**config.mk**
```make
export PLATFORM = ihp-sg13g2
export DESIGN_NAME = fetch_decode_pipe_stage
export DESIGN_NICKNAME = d
export VERILOG_FILES = /design/src/rtl/fetch_decode_pipe_stage.sv
export SDC_FILE = /design/constraint.sdc
export NUM_CORES = 1
export LEC_CHECK = 0
export BUFFER_PORTS_ARGS = -buffer_cell sg13g2_buf_2
export CAP_MARGIN = 20
export CORE_MARGIN = 18
export CORE_UTILIZATION = 37
export CTS_CLUSTER_SIZE = 4
export DETAILED_ROUTE_END_ITERATION = 16
export PLACE_DENSITY_LB_ADDON = 0.1
export REMOVE_ABC_BUFFERS = 1
export SYNTH_ARGS = -nofsm -noshare
export SYNTH_HDL_FRONTEND = slang
export SYNTH_SLANG_ARGS = --single-unit
export TNS_END_PERCENT = 1
```
**constraint.sdc**
```tcl
create_clock -name clk_i -period 1.26 [get_ports clk_i]
set_input_delay 0.126 -clock clk_i [delete_from_list [all_inputs] [get_ports clk_i]]
set_output_delay 0.126 -clock clk_i [all_outputs]
set_load 0.01 [all_outputs]
```
**src/rtl/fetch_decode_pipe_stage.sv**
```systemverilog
// IF/ID pipeline stage: valid/ready handshake with a 2-entry skid buffer, flush with
// bubble insertion and a saturating back-pressure counter.
module fetch_decode_pipe_stage #(
  parameter int unsigned     XLEN      = 32,
  parameter logic [XLEN-1:0] NOP_INSTR = XLEN'(32'h0000_0013),
  parameter int unsigned     CNT_W     = 16
) (
  input  logic             clk_i,
  input  logic             rst_ni,
  input  logic             f_valid_i,
  output logic             f_ready_o,
  input  logic [XLEN-1:0]  f_instruction_i,
  input  logic [XLEN-1:0]  f_pcsrc_i,
  input  logic [XLEN-1:0]  f_pc_i,
  input  logic             d_ready_i,
  output logic             fd_valid_o,
  output logic [XLEN-1:0]  fd_instruction_o,
  output logic [XLEN-1:0]  fd_pcsrc_o,
  output logic [XLEN-1:0]  fd_pc_o,
  input  logic             flush_i,
  output logic [CNT_W-1:0] stall_cnt_o
);

  localparam int unsigned     EntryW = 3 * XLEN;
  localparam logic [CNT_W-1:0] CntMax = '1;

  // Occupancy encoded directly; valid bits are derived from the state.
  typedef enum logic [1:0] {StEmpty, StFull, StSkid} state_e;

  state_e              state_q, state_d;
  logic [EntryW-1:0]   main_q, main_d;
  logic [EntryW-1:0]   skid_q, skid_d;
  logic [CNT_W-1:0]    stall_q, stall_d;
  logic [EntryW-1:0]   in_entry;
  logic                main_valid;
  logic                skid_valid;
  logic                push;
  logic                pop;

  assign in_entry   = {f_instruction_i, f_pcsrc_i, f_pc_i};
  assign main_valid = (state_q != StEmpty);
  assign skid_valid = (state_q == StSkid);

  assign f_ready_o  = ~skid_valid;
  assign fd_valid_o = main_valid;
  assign push       = f_valid_i & f_ready_o;
  assign pop        = fd_valid_o & d_ready_i;

  assign fd_instruction_o = main_valid ? main_q[3*XLEN-1:2*XLEN] : NOP_INSTR;
  assign fd_pcsrc_o       = main_q[2*XLEN-1:XLEN];
  assign fd_pc_o          = main_q[XLEN-1:0];
  assign stall_cnt_o      = stall_q;

  always_comb begin
    state_d = state_q;
    main_d  = main_q;
    skid_d  = skid_q;
    if (flush_i) begin
      // Payloads are left stale; only the valid state is cleared.
      state_d = StEmpty;
    end else begin
      unique case (state_q)
        StEmpty: begin
          if (push) begin
            main_d  = in_entry;
            state_d = StFull;
          end
        end
        StFull: begin
          if (push && pop) begin
            main_d = in_entry;
          end else if (push) begin
            skid_d  = in_entry;
            state_d = StSkid;
          end else if (pop) begin
            state_d = StEmpty;
          end
        end
        StSkid: begin
          if (pop) begin
            main_d  = skid_q;
            state_d = StFull;
          end
        end
        default: state_d = StEmpty;
      endcase
    end
  end

  always_comb begin
    stall_d = stall_q;
    if (fd_valid_o && !d_ready_i && (stall_q != CntMax)) begin
      stall_d = stall_q + CNT_W'(1);
    end
  end

  always_ff @(posedge clk_i or negedge rst_ni) begin
    if (!rst_ni) begin
      state_q <= StEmpty;
      main_q  <= '0;
      skid_q  <= '0;
      stall_q <= '0;
    end else begin
      state_q <= state_d;
      main_q  <= main_d;
      skid_q  <= skid_d;
      stall_q <= stall_d;
    end
  end

endmodule

```
==> results of run 1 <==
-- cell families after synthesis --
group	count (synthesis)	share of synthesized area, %
compound gates	17	0.902
xor+xnor	5	0.410
flops	210	58.1
mux	291	29.8
simple gates	80	4.22
buf+inv	108	6.53
-- routing by layer --
layer   vias up  GRT usage [%]  wire (µm)
Metal1     3371              -          -
Metal2     2823           16.4      18200
Metal3       11           11.8      16000
Metal4        0              0        105
Metal5        -              0          0
-- path summary, 6_finish.rpt --
check                          startpoint              to  slack, ps  cells after the start
max                            state_q[1]      main_q[48]        100                      6
min                         f_pcsrc_i[16]      skid_q[48]         20                      2
max reg2reg                    state_q[1]      main_q[48]        100                      6
min reg2reg                stall_cnt_o[8]  stall_cnt_o[8]        310                      1
max in group asynchronous          rst_ni      skid_q[67]        680                      3
min in group asynchronous          rst_ni      main_q[28]        200                      2
-- cells in the final DEF (no fill, tap or decap), types with 2 or more instances in the layout --
master / n
dlygate4sd3_1: 88
and2_1: 35
dfrbpq_2: 2
buf_2: 242
nor2_2: 2
nor2_1: 6
nor2b_2: 2
dfrbpq_1: 208
o21ai_1: 4
xnor2_1: 3
a21oi_1: 12
buf_1: 51
nand3b_1: 3
buf_8: 27
and3_1: 2
nand3_1: 7
inv_2: 2
mux2_1: 291
buf_16: 56
nand4_1: 3
inv_1: 5
buf_4: 14
xor2_1: 2
nand2b_1: 5
nand2_1: 9
-- area by class of cell --
type / instances / share of cell area, %
sequential: 210 / 42.9
multi-input combinational: 393 / 26.1
timing repair buffer: 413 / 19.3
clock buffer: 65 / 11.5
inverter: 6 / 0.144
clock inverter: 1 / 0.0303
-- power breakdown --
group          internal [W]  switching, W  total (W)
sequential           0.0110      0.000559     0.0116
combinational       0.00156      0.000860    0.00242
clock               0.00691       0.00259    0.00950
total                0.0195       0.00400     0.0235
-- critical path, stage by stage, from the launching register on --
cell and delay (ps):
dfrbpq_2 200, nor2b_2 80, o21ai_1 100, a21oi_1 110
buf_8 120, buf_1 220, mux2_1 210
-- Yosys cell counts, types with 2 or more instances --
library cell	instances	area share, %
a21oi_1	12	0.61
and2_1	35	1.8
and3_1	2	0.14
buf_1	74	3.0
buf_16	5	1.3
buf_2	7	0.36
buf_4	9	0.74
buf_8	7	0.93
dfrbpq_1	210	58
inv_1	6	0.18
mux2_1	291	30
nand2_1	9	0.37
nand2b_1	5	0.26
nand3_1	7	0.36
nand3b_1	3	0.22
nand4_1	3	0.18
nor2_1	8	0.33
nor2b_2	2	0.14
o21ai_1	4	0.20
xnor2_1	3	0.25
xor2_1	2	0.16
-- flip-flops by register name, indices dropped and copies added (netlist names) --
register	count
state_q	2
skid_q	96
main_q	96
stall_cnt_o	16
-- per-stage QoR --
| stage | power [W] | hold slack, ps | std cells | TNS, ps |
|---|---|---|---|---|
| 2_1_floorplan | 0.0130 | 179 | 609 | -503100 |
| 3_3_place_gp | 0.0138 | 269 | 933 | 0 |
| 3_5_place_dp | 0.0139 | 271 | 933 | 0 |
| 4_1_cts | 0.0236 | 0.251 | 1075 | 0 |
| 5_1_grt | 0.0243 | 0.901 | 1088 | 0 |
| 6_report | 0.0235 | 23.2 | 1088 | 0 |
-- timing repair --
item                       in CTS  in global routing
resized for setup               6                  5
hold endpoints to repair       75                 13
pin swaps                       1                  0
setup endpoints to repair      32                 64
hold buffers                   75                 13
setup buffers                   1                  0
==> impl_metrics.csv, run 1 <==
group,metric,value,unit
job,max-cap-violations,0,
global_route,grt_max_degree,9,
sta,finalCritPeriodShare,92.0,%
worst_setup_path,critPathArrivalTime,1360,ps
clock_tree,clkSlewWorstSetupHoldPaths,20,ps
sta,hold_violations,0,
worst_setup_path,cp-start-kind,"flip-flop",
yosys,synth_seq_area_share,58.1,%
yosys,netlist_instances,711,
worst_setup_path,critPathCaptureType,"flip-flop",
placement,port_buffers,214,
routing,num_vias,6205,
floorplan,fp.dieArea,64900,µm²
finish,fill_cells,2460,
yosys,synth_seq_cells,210,
routing,first_pass_iters,4,
yosys,synth_area,17700,µm²
sta,finalWorstSetupSlack,101,ps
finish,fin_area,24000,µm²
yosys,ys.flop_type,"dfrbpq_1",
clock_tree,insertion_delay,320,ps
floorplan,start_util,37.6,%
finish,seq_area,10300,µm²
sta,max_slew.worst_pin.slew,256,ps
routing,drc_errors,0,
global_route,grt_pass1_vias,7236,
sta,drv_slew,0,
yosys,yosysWarnings,1,
sta,rsz0062_at_grt,"false",
worst_setup_path,cp.required,1460,ps
sta,fmax,863,MHz
yosys,avgSynthCellArea,24.9,µm²
routing,first_iter_violations,184,
power,power.density,979,nW/µm²
power,p_leak,1690,nW
routing,viasPerCell,5.70,
global_route,grt_pass1_wl,52.5,mm
clock_tree,htreeDepth,3,
worst_setup_path,crit_fanout,8,
global_route,antenna_found_initial,0,
placement,dpl_cell_area,19700,µm²
routing,postRouteWirelength,34.3,mm
worst_setup_path,crit_type,"reg -> reg",
routing,ant_nets,0,
clock_tree,cts.sinks,210,
status,outcome,"complete, no violations",
finish,antenna_cells,0,
clock_tree,cts_buffer_depth,3,
placement,hpwl,26.0,mm
sta,fin_skew,5.54,ps
floorplan,coreArea,47100,µm²
placement,dp_worst_setup_slack,31.5,ps
finish,syn_to_final_growth,35.5,%
sta,setup_viol,0,
floorplan,die_h,255,µm
finish,post-route-util,51.0,%
sta,drv_fanout,0,
floorplan,num_io_pins,215,
clock_tree,cts_made_buffers,62,
finish,multi_input_area,6270,µm²
hold_path,min_path_type,"in -> reg",
routing,wl_per_cell,31.6,µm
sta,fin_crit,1160,ps
clock_tree,tritoncts,"done",
floorplan,rows,57,
finish,layout.nets,1187,
yosys,ys_types,28,
finish,drive_above_1_share,32.1,%
sta,max_slew_margin,89.8,%
floorplan,die_x,255,µm
global_route,grt_usage,6.92,%
placement,gp_congestion,0.552,
global_route,overflow,0,
floorplan,taps,0,
clock_tree,root_buffer,"buf_8",
power,ir_worst_vdd,14800,µV
Power figures use the tool's default switching activity.
==> run 2, diff against run 1 <==
Settings changed: RECOVER_POWER set to 100.
==> run 2 against run 1 <==
Against the previous run: die area unchanged; via count is 0.55% higher; non-clock buffer count stayed put; sequential share of layout area rose by 0.62 points; setup slack worse by 20 ps; fmax shrank 1.7%; largest power group unchanged; combinational power decreased by 6%; register-to-register slack got worse by 20 ps.
==> impl_metrics.csv, run 2 (same netlist as run 1, synthesis figures left out) <==
group,metric,value,unit
routing,wl_metal2,18.2,mm
worst_setup_path,path_cells,"nor2b_2 > nand2_1 > nor2_2 > buf_8 > buf_8 > buf_1 > mux2_1",
finish,final_common_cell,"mux2_1",
power,ir_worst_vdd,15200,µV
clock_tree,htreeDepth,3,
sta,drv_slew,0,
power,p_leak,1690,nW
finish,layout.nets,1187,
finish,multi_input_area,6260,µm²
placement,port_buffers,214,
worst_setup_path,cp-start-kind,"flip-flop",
worst_setup_path,critPathCaptureType,"flip-flop",
sta,fin_skew,4.96,ps
finish,drive_above_1_share,21.0,%
global_route,grt_pass1_vias,7236,
clock_tree,cts_buffer_depth,3,
finish,post-route-util,50.2,%
clock_tree,clkSlewWorstSetupHoldPaths,20,ps
routing,drc_errors,0,
sta,drv_fanout,0,
routing,postRouteWirelength,34.3,mm
sta,setup_viol,0,
sta,fin_tns_setup,0,ps
routing,ant_nets,0,
finish,final_cell_mix,"291 x mux2_1, 208 x dfrbpq_1, 171 x buf_1",
worst_setup_path,crit_type,"reg -> reg",
worst_setup_path,cp.required,1460,ps
worst_setup_path,critical_path.slowest_cell,"mux2_1",
status,outcome,"complete, no violations",
clock_tree,cts.sinks,210,
clock_tree,root_buffer,"buf_8",
worst_setup_path,crit_fanout,8,
routing,num_vias,6239,
worst_setup_path,r2r_cells,7,
worst_setup_path,critical_path.max_stage_delay,210,ps
sta,finalCritPeriodShare,93.6,%
floorplan,die_x,255,µm
routing,wl_per_cell,31.5,µm
routing,metal3_length,16.0,mm
worst_setup_path,critPathArrivalTime,1380,ps
floorplan,coreArea,47100,µm²
hold_path,min_delay_path_depth,2,
global_route,grt_pass1_wl,52.5,mm
floorplan,rows,57,
sta,max_slew_margin,89.9,%
clock_tree,insertion_delay,320,ps
power,p_total,0.0233,W
power,power.density,987,nW/µm²
clock_tree,cts_made_buffers,62,
placement,dp_worst_setup_slack,31.5,ps
global_route,grt_max_degree,9,
sta,whs,25.5,ps
global_route,grt_usage,6.92,%
finish,fill_cells,2523,
sta,hold_violations,0,
placement,hpwl,26.0,mm
sta,fmax,848,MHz
routing,first_pass_iters,4,
sta,fin_crit,1180,ps
floorplan,die_h,255,µm
hold_path,min_path_type,"in -> reg",
sta,max_slew.worst_pin.slew,253,ps
routing,viasPerCell,5.73,
sta,finalWorstSetupSlack,81.1,ps
floorplan,fp.dieArea,64900,µm²
placement,gp_congestion,0.552,
floorplan,start_util,37.6,%
finish,seq_area,10300,µm²
clock_tree,tritoncts,"done",
finish,antenna_cells,0,
global_route,overflow,0,
worst_setup_path,crit_top_cell,"buf_8",
routing,first_iter_violations,188,
floorplan,taps,0,
finish,syn_to_final_growth,33.5,%
sta,rsz0062_at_grt,"false",
job,max-cap-violations,0,
global_route,antenna_found_initial,0,
routing,metal4_length,27,µm
floorplan,num_io_pins,215,
==> run 2: cell count changes in the layout (fill, tap and decap cells not counted) <==
cell / previous run / this run
nor2b_1: 1 / 2
nor2b_2: 2 / 1
buf_1: 51 / 171
buf_8: 27 / 21
buf_2: 242 / 134
buf_4: 14 / 8
==> run 2: layout make-up <==
cell class	instances	share of cell area, %
clock inverters	1	0.0307
multi-input cells	393	26.5
repair buffers	413	18.2
flip-flops and latches	210	43.5
inverters	6	0.146
clock buffers	65	11.6
==> run 2: worst paths after layout <==
kind | end | start | slack (ps)
max | skid_q[25] | state_q[1] | 80
min | skid_q[73] | f_instruction_i[9] | 30
max reg2reg | skid_q[25] | state_q[1] | 80
min reg2reg | stall_cnt_o[8] | stall_cnt_o[8] | 310
max in group asynchronous | main_q[89] | rst_ni | 280
min in group asynchronous | main_q[20] | rst_ni | 340
==> run 2: critical path: cells and delay by family, from the launching register on <==
family                 cells  cell delay [ps]
buffers and inverters      3              380
DFF                        1              200
muxes                      1              210
and+or+nand+nor            3              270
==> run 2: power breakdown <==
group          switching [W]  internal (W)
registers           0.000555        0.0110
logic               0.000854       0.00143
clock network        0.00258       0.00691
total                0.00399        0.0193
==> run 2: per-layer routing <==
metal   share of wire, %  vias to the layer above  global-route usage (%)
Metal1                 -                     3373                       -
Metal2                53                     2860                    16.4
Metal3                47                        6                    11.8
Metal4             0.079                        0                       0
Metal5                 0                        -                       0
==> run 2: per-stage QoR <==
step                std cells  cell area (µm²)
global route             1088            23600
detailed placement        933            19700
CTS                      1075            23700
floorplan                 609            16600
global placement          933            19700
finish                   1088            23600
==> run 2: timing repair <==
action,CTS,global route
resized for setup,6,5
hold buffers,75,13
endpoints found under the setup margin,32,64
pin swaps,1,0
setup buffers,1,0
hold endpoints to repair,75,13
==> run 3, diff against run 2 <==
Clock period 1.26 ns to 1.1 ns, I/O delays scaled along.
==> run 3 against run 2 <==
Against the previous run: the run now ends with negative setup slack unresolved; setup slack worse by 140 ps; sequential power up 14%; clock power increased by 15%; via count is 3.3% higher; final area grew 4.6%; clock skew up 4.8 ps; cell count is 3.0% higher; critical path depth unchanged; first-iteration DRC count is 13% higher; wire length rose by 3.8%; critical path type is now reg -> out; critical endpoint is now fd_instruction_o[5]; largest power group unchanged.
==> impl_metrics.csv, run 3 (same netlist as run 1, synthesis figures left out) <==
group,metric,value,unit
clock_tree,clkSlewWorstSetupHoldPaths,20,ps
global_route,grt_pass1_vias,7567,
worst_setup_path,reg2reg_to,"main_q[68]",
finish,seq_area,10300,µm²
sta,fmax,866,MHz
routing,wl_per_cell,31.8,µm
hold_path,hp-start,"d_ready_i",
floorplan,fp.dieArea,64900,µm²
clock_tree,cts_buffer_depth,3,
routing,viasPerCell,5.75,
power,p_leak,1650,nW
floorplan,die_h,255,µm
clock_tree,cts_made_buffers,62,
global_route,grt_max_degree,9,
worst_setup_path,critPathBufInv,5,
routing,postRouteWirelength,35.6,mm
sta,drv_fanout,0,
finish,final_common_cell,"mux2_1",
hold_path,min_path_type,"in -> reg",
worst_setup_path,r2r_slack,-50,ps
floorplan,die_x,255,µm
hold_path,min_to,"state_q[1]",
sta,max_slew.worst_pin.slew,272,ps
job,max-cap-violations,0,
routing,ant_nets,0,
worst_setup_path,critPathTopFamily,"buffers and inverters",
sta,setup_viol,176,
sta,max_slew_margin,89.1,%
worst_setup_path,cp-start-kind,"flip-flop",
finish,multi_input_area,6270,µm²
worst_setup_path,cp.required,990,ps
floorplan,start_util,37.6,%
status,failed_checks,"negative setup slack",
floorplan,coreArea,47100,µm²
power,power.density,1090,nW/µm²
worst_setup_path,timing.rr.start,"state_q[1]",
sta,finalCritPeriodShare,105,%
clock_tree,insertion_delay,320,ps
worst_setup_path,crit_top_cell,"buf_8",
finish,antenna_cells,0,
worst_setup_path,crit_fanout,8,
finish,final_cell_mix,"291 x mux2_1, 208 x dfrbpq_1, 150 x buf_1",
worst_setup_path,critPathCaptureType,"primary output",
global_route,overflow,0,
global_route,grt_pass1_wl,54.2,mm
finish,fill_cells,2447,
routing,num_vias,6445,
global_route,grt_usage,7.15,%
sta,whs,23.8,ps
worst_setup_path,path_depth,7,
worst_setup_path,r2r_cells,7,
floorplan,num_io_pins,215,
clock_tree,cts.sinks,210,
sta,finalWorstSetupSlack,-54.9,ps
sta,fin_crit,1150,ps
worst_setup_path,critical_path.slowest_cell,"dfrbpq_2",
placement,gp_congestion,0.540,
sta,fin_skew,9.77,ps
worst_setup_path,critPathArrivalTime,1040,ps
routing,first_pass_iters,4,
placement,port_buffers,214,
hold_path,min_delay_path_depth,3,
global_route,antenna_found_initial,0,
sta,drv_slew,0,
clock_tree,tritoncts,"done",
finish,syn_to_final_growth,39.7,%
status,outcome,"finished, violations left",
sta,hold_violations,0,
placement,hpwl,26.9,mm
floorplan,taps,0,
routing,first_iter_violations,213,
worst_setup_path,critical_path.max_stage_delay,190,ps
clock_tree,htreeDepth,3,
worst_setup_path,crit_type,"reg -> out",
clock_tree,root_buffer,"buf_8",
finish,layout.nets,1220,
power,ir_worst_vdd,21300,µV
placement,dp.cells,948,
routing,drc_errors,0,
finish,drive_above_1_share,24.4,%
worst_setup_path,path_cells,"buf_8 > nor2_2 > inv_2 > buf_8 > buf_16 > and2_1 > buf_2",
finish,final_cells,1121,
sta,rsz0062_at_grt,"true",
floorplan,rows,57,
==> run 3: changes by cell type in the layout (fill, tap and decap cells not counted), sizes merged <==
cell,before,now
dlygate4sd1,0,1
dlygate4sd2,0,1
dlygate4sd3,88,97
buf,390,412
==> run 3: cell type report <==
cell class                      count  share of cell area (%)
Clock inverter                      1                  0.0293
Timing Repair Buffer              446                    21.7
Multi-Input combinational cell    393                    25.4
Sequential cell                   210                    41.6
Inverter                            6                   0.139
Clock buffer                       65                    11.1
==> run 3: power by group <==
part           switching, W  total, W  internal (W)
registers          0.000614    0.0132        0.0126
clock network       0.00293    0.0109       0.00792
logic               0.00106   0.00289       0.00184
total               0.00460    0.0270        0.0224
==> run 3: routing by layer <==
metal	vias to the layer above	track usage, %	share of wire, %	routed length [µm]
Metal1	3432	-	-	-
Metal2	2991	17.0	53	18900
Metal3	22	12.1	47	16600
Metal4	0	0	0.23	82
Metal5	-	0	0	0
==> run 3: how the worst max path moves through the flow <==
stage,startpoint,endpoint
floorplan,state_q[1],main_q[0]
global placement,f_valid_i,main_q[41]
detailed placement,state_q[1],main_q[68]
CTS,state_q[1],fd_instruction_o[5]
global route,state_q[1],fd_instruction_o[5]
finish,state_q[1],fd_instruction_o[5]
==> run 3: through the flow <==
| stage | TNS, ps | power (W) | worst slack [ps] | util, % | instance area, µm² |
|---|---|---|---|---|---|
| floorplan | -534130 | 0.0149 | -2800 | - | 16600 |
| global placement | -725 | 0.0160 | -39.3 | 43.0 | 20200 |
| detailed placement | -3510 | 0.0161 | -232 | 43.0 | 20300 |
| CTS | -3440 | 0.0272 | -107 | 52.8 | 24800 |
| global route | -21330 | 0.0278 | -145 | 52.6 | 24700 |
| finish | -4440 | 0.0270 | -54.9 | 52.6 | 24700 |
==> run 3: repair_timing <==
| item | CTS | global route |
|---|---|---|
| setup endpoints to repair | 100 | 223 |
| gates cloned | 0 | 0 |
| pin swaps | 6 | 6 |
| gates resized for setup | 27 | 25 |
| setup buffers | 11 | 0 |
| hold endpoints to repair | 96 | 1 |
| hold buffers | 96 | 1 |
==> run 3: worst min-delay path, cell delays in order <==
cell     delay, ps
buf_2           80
or2_1           90
a21oi_1         30
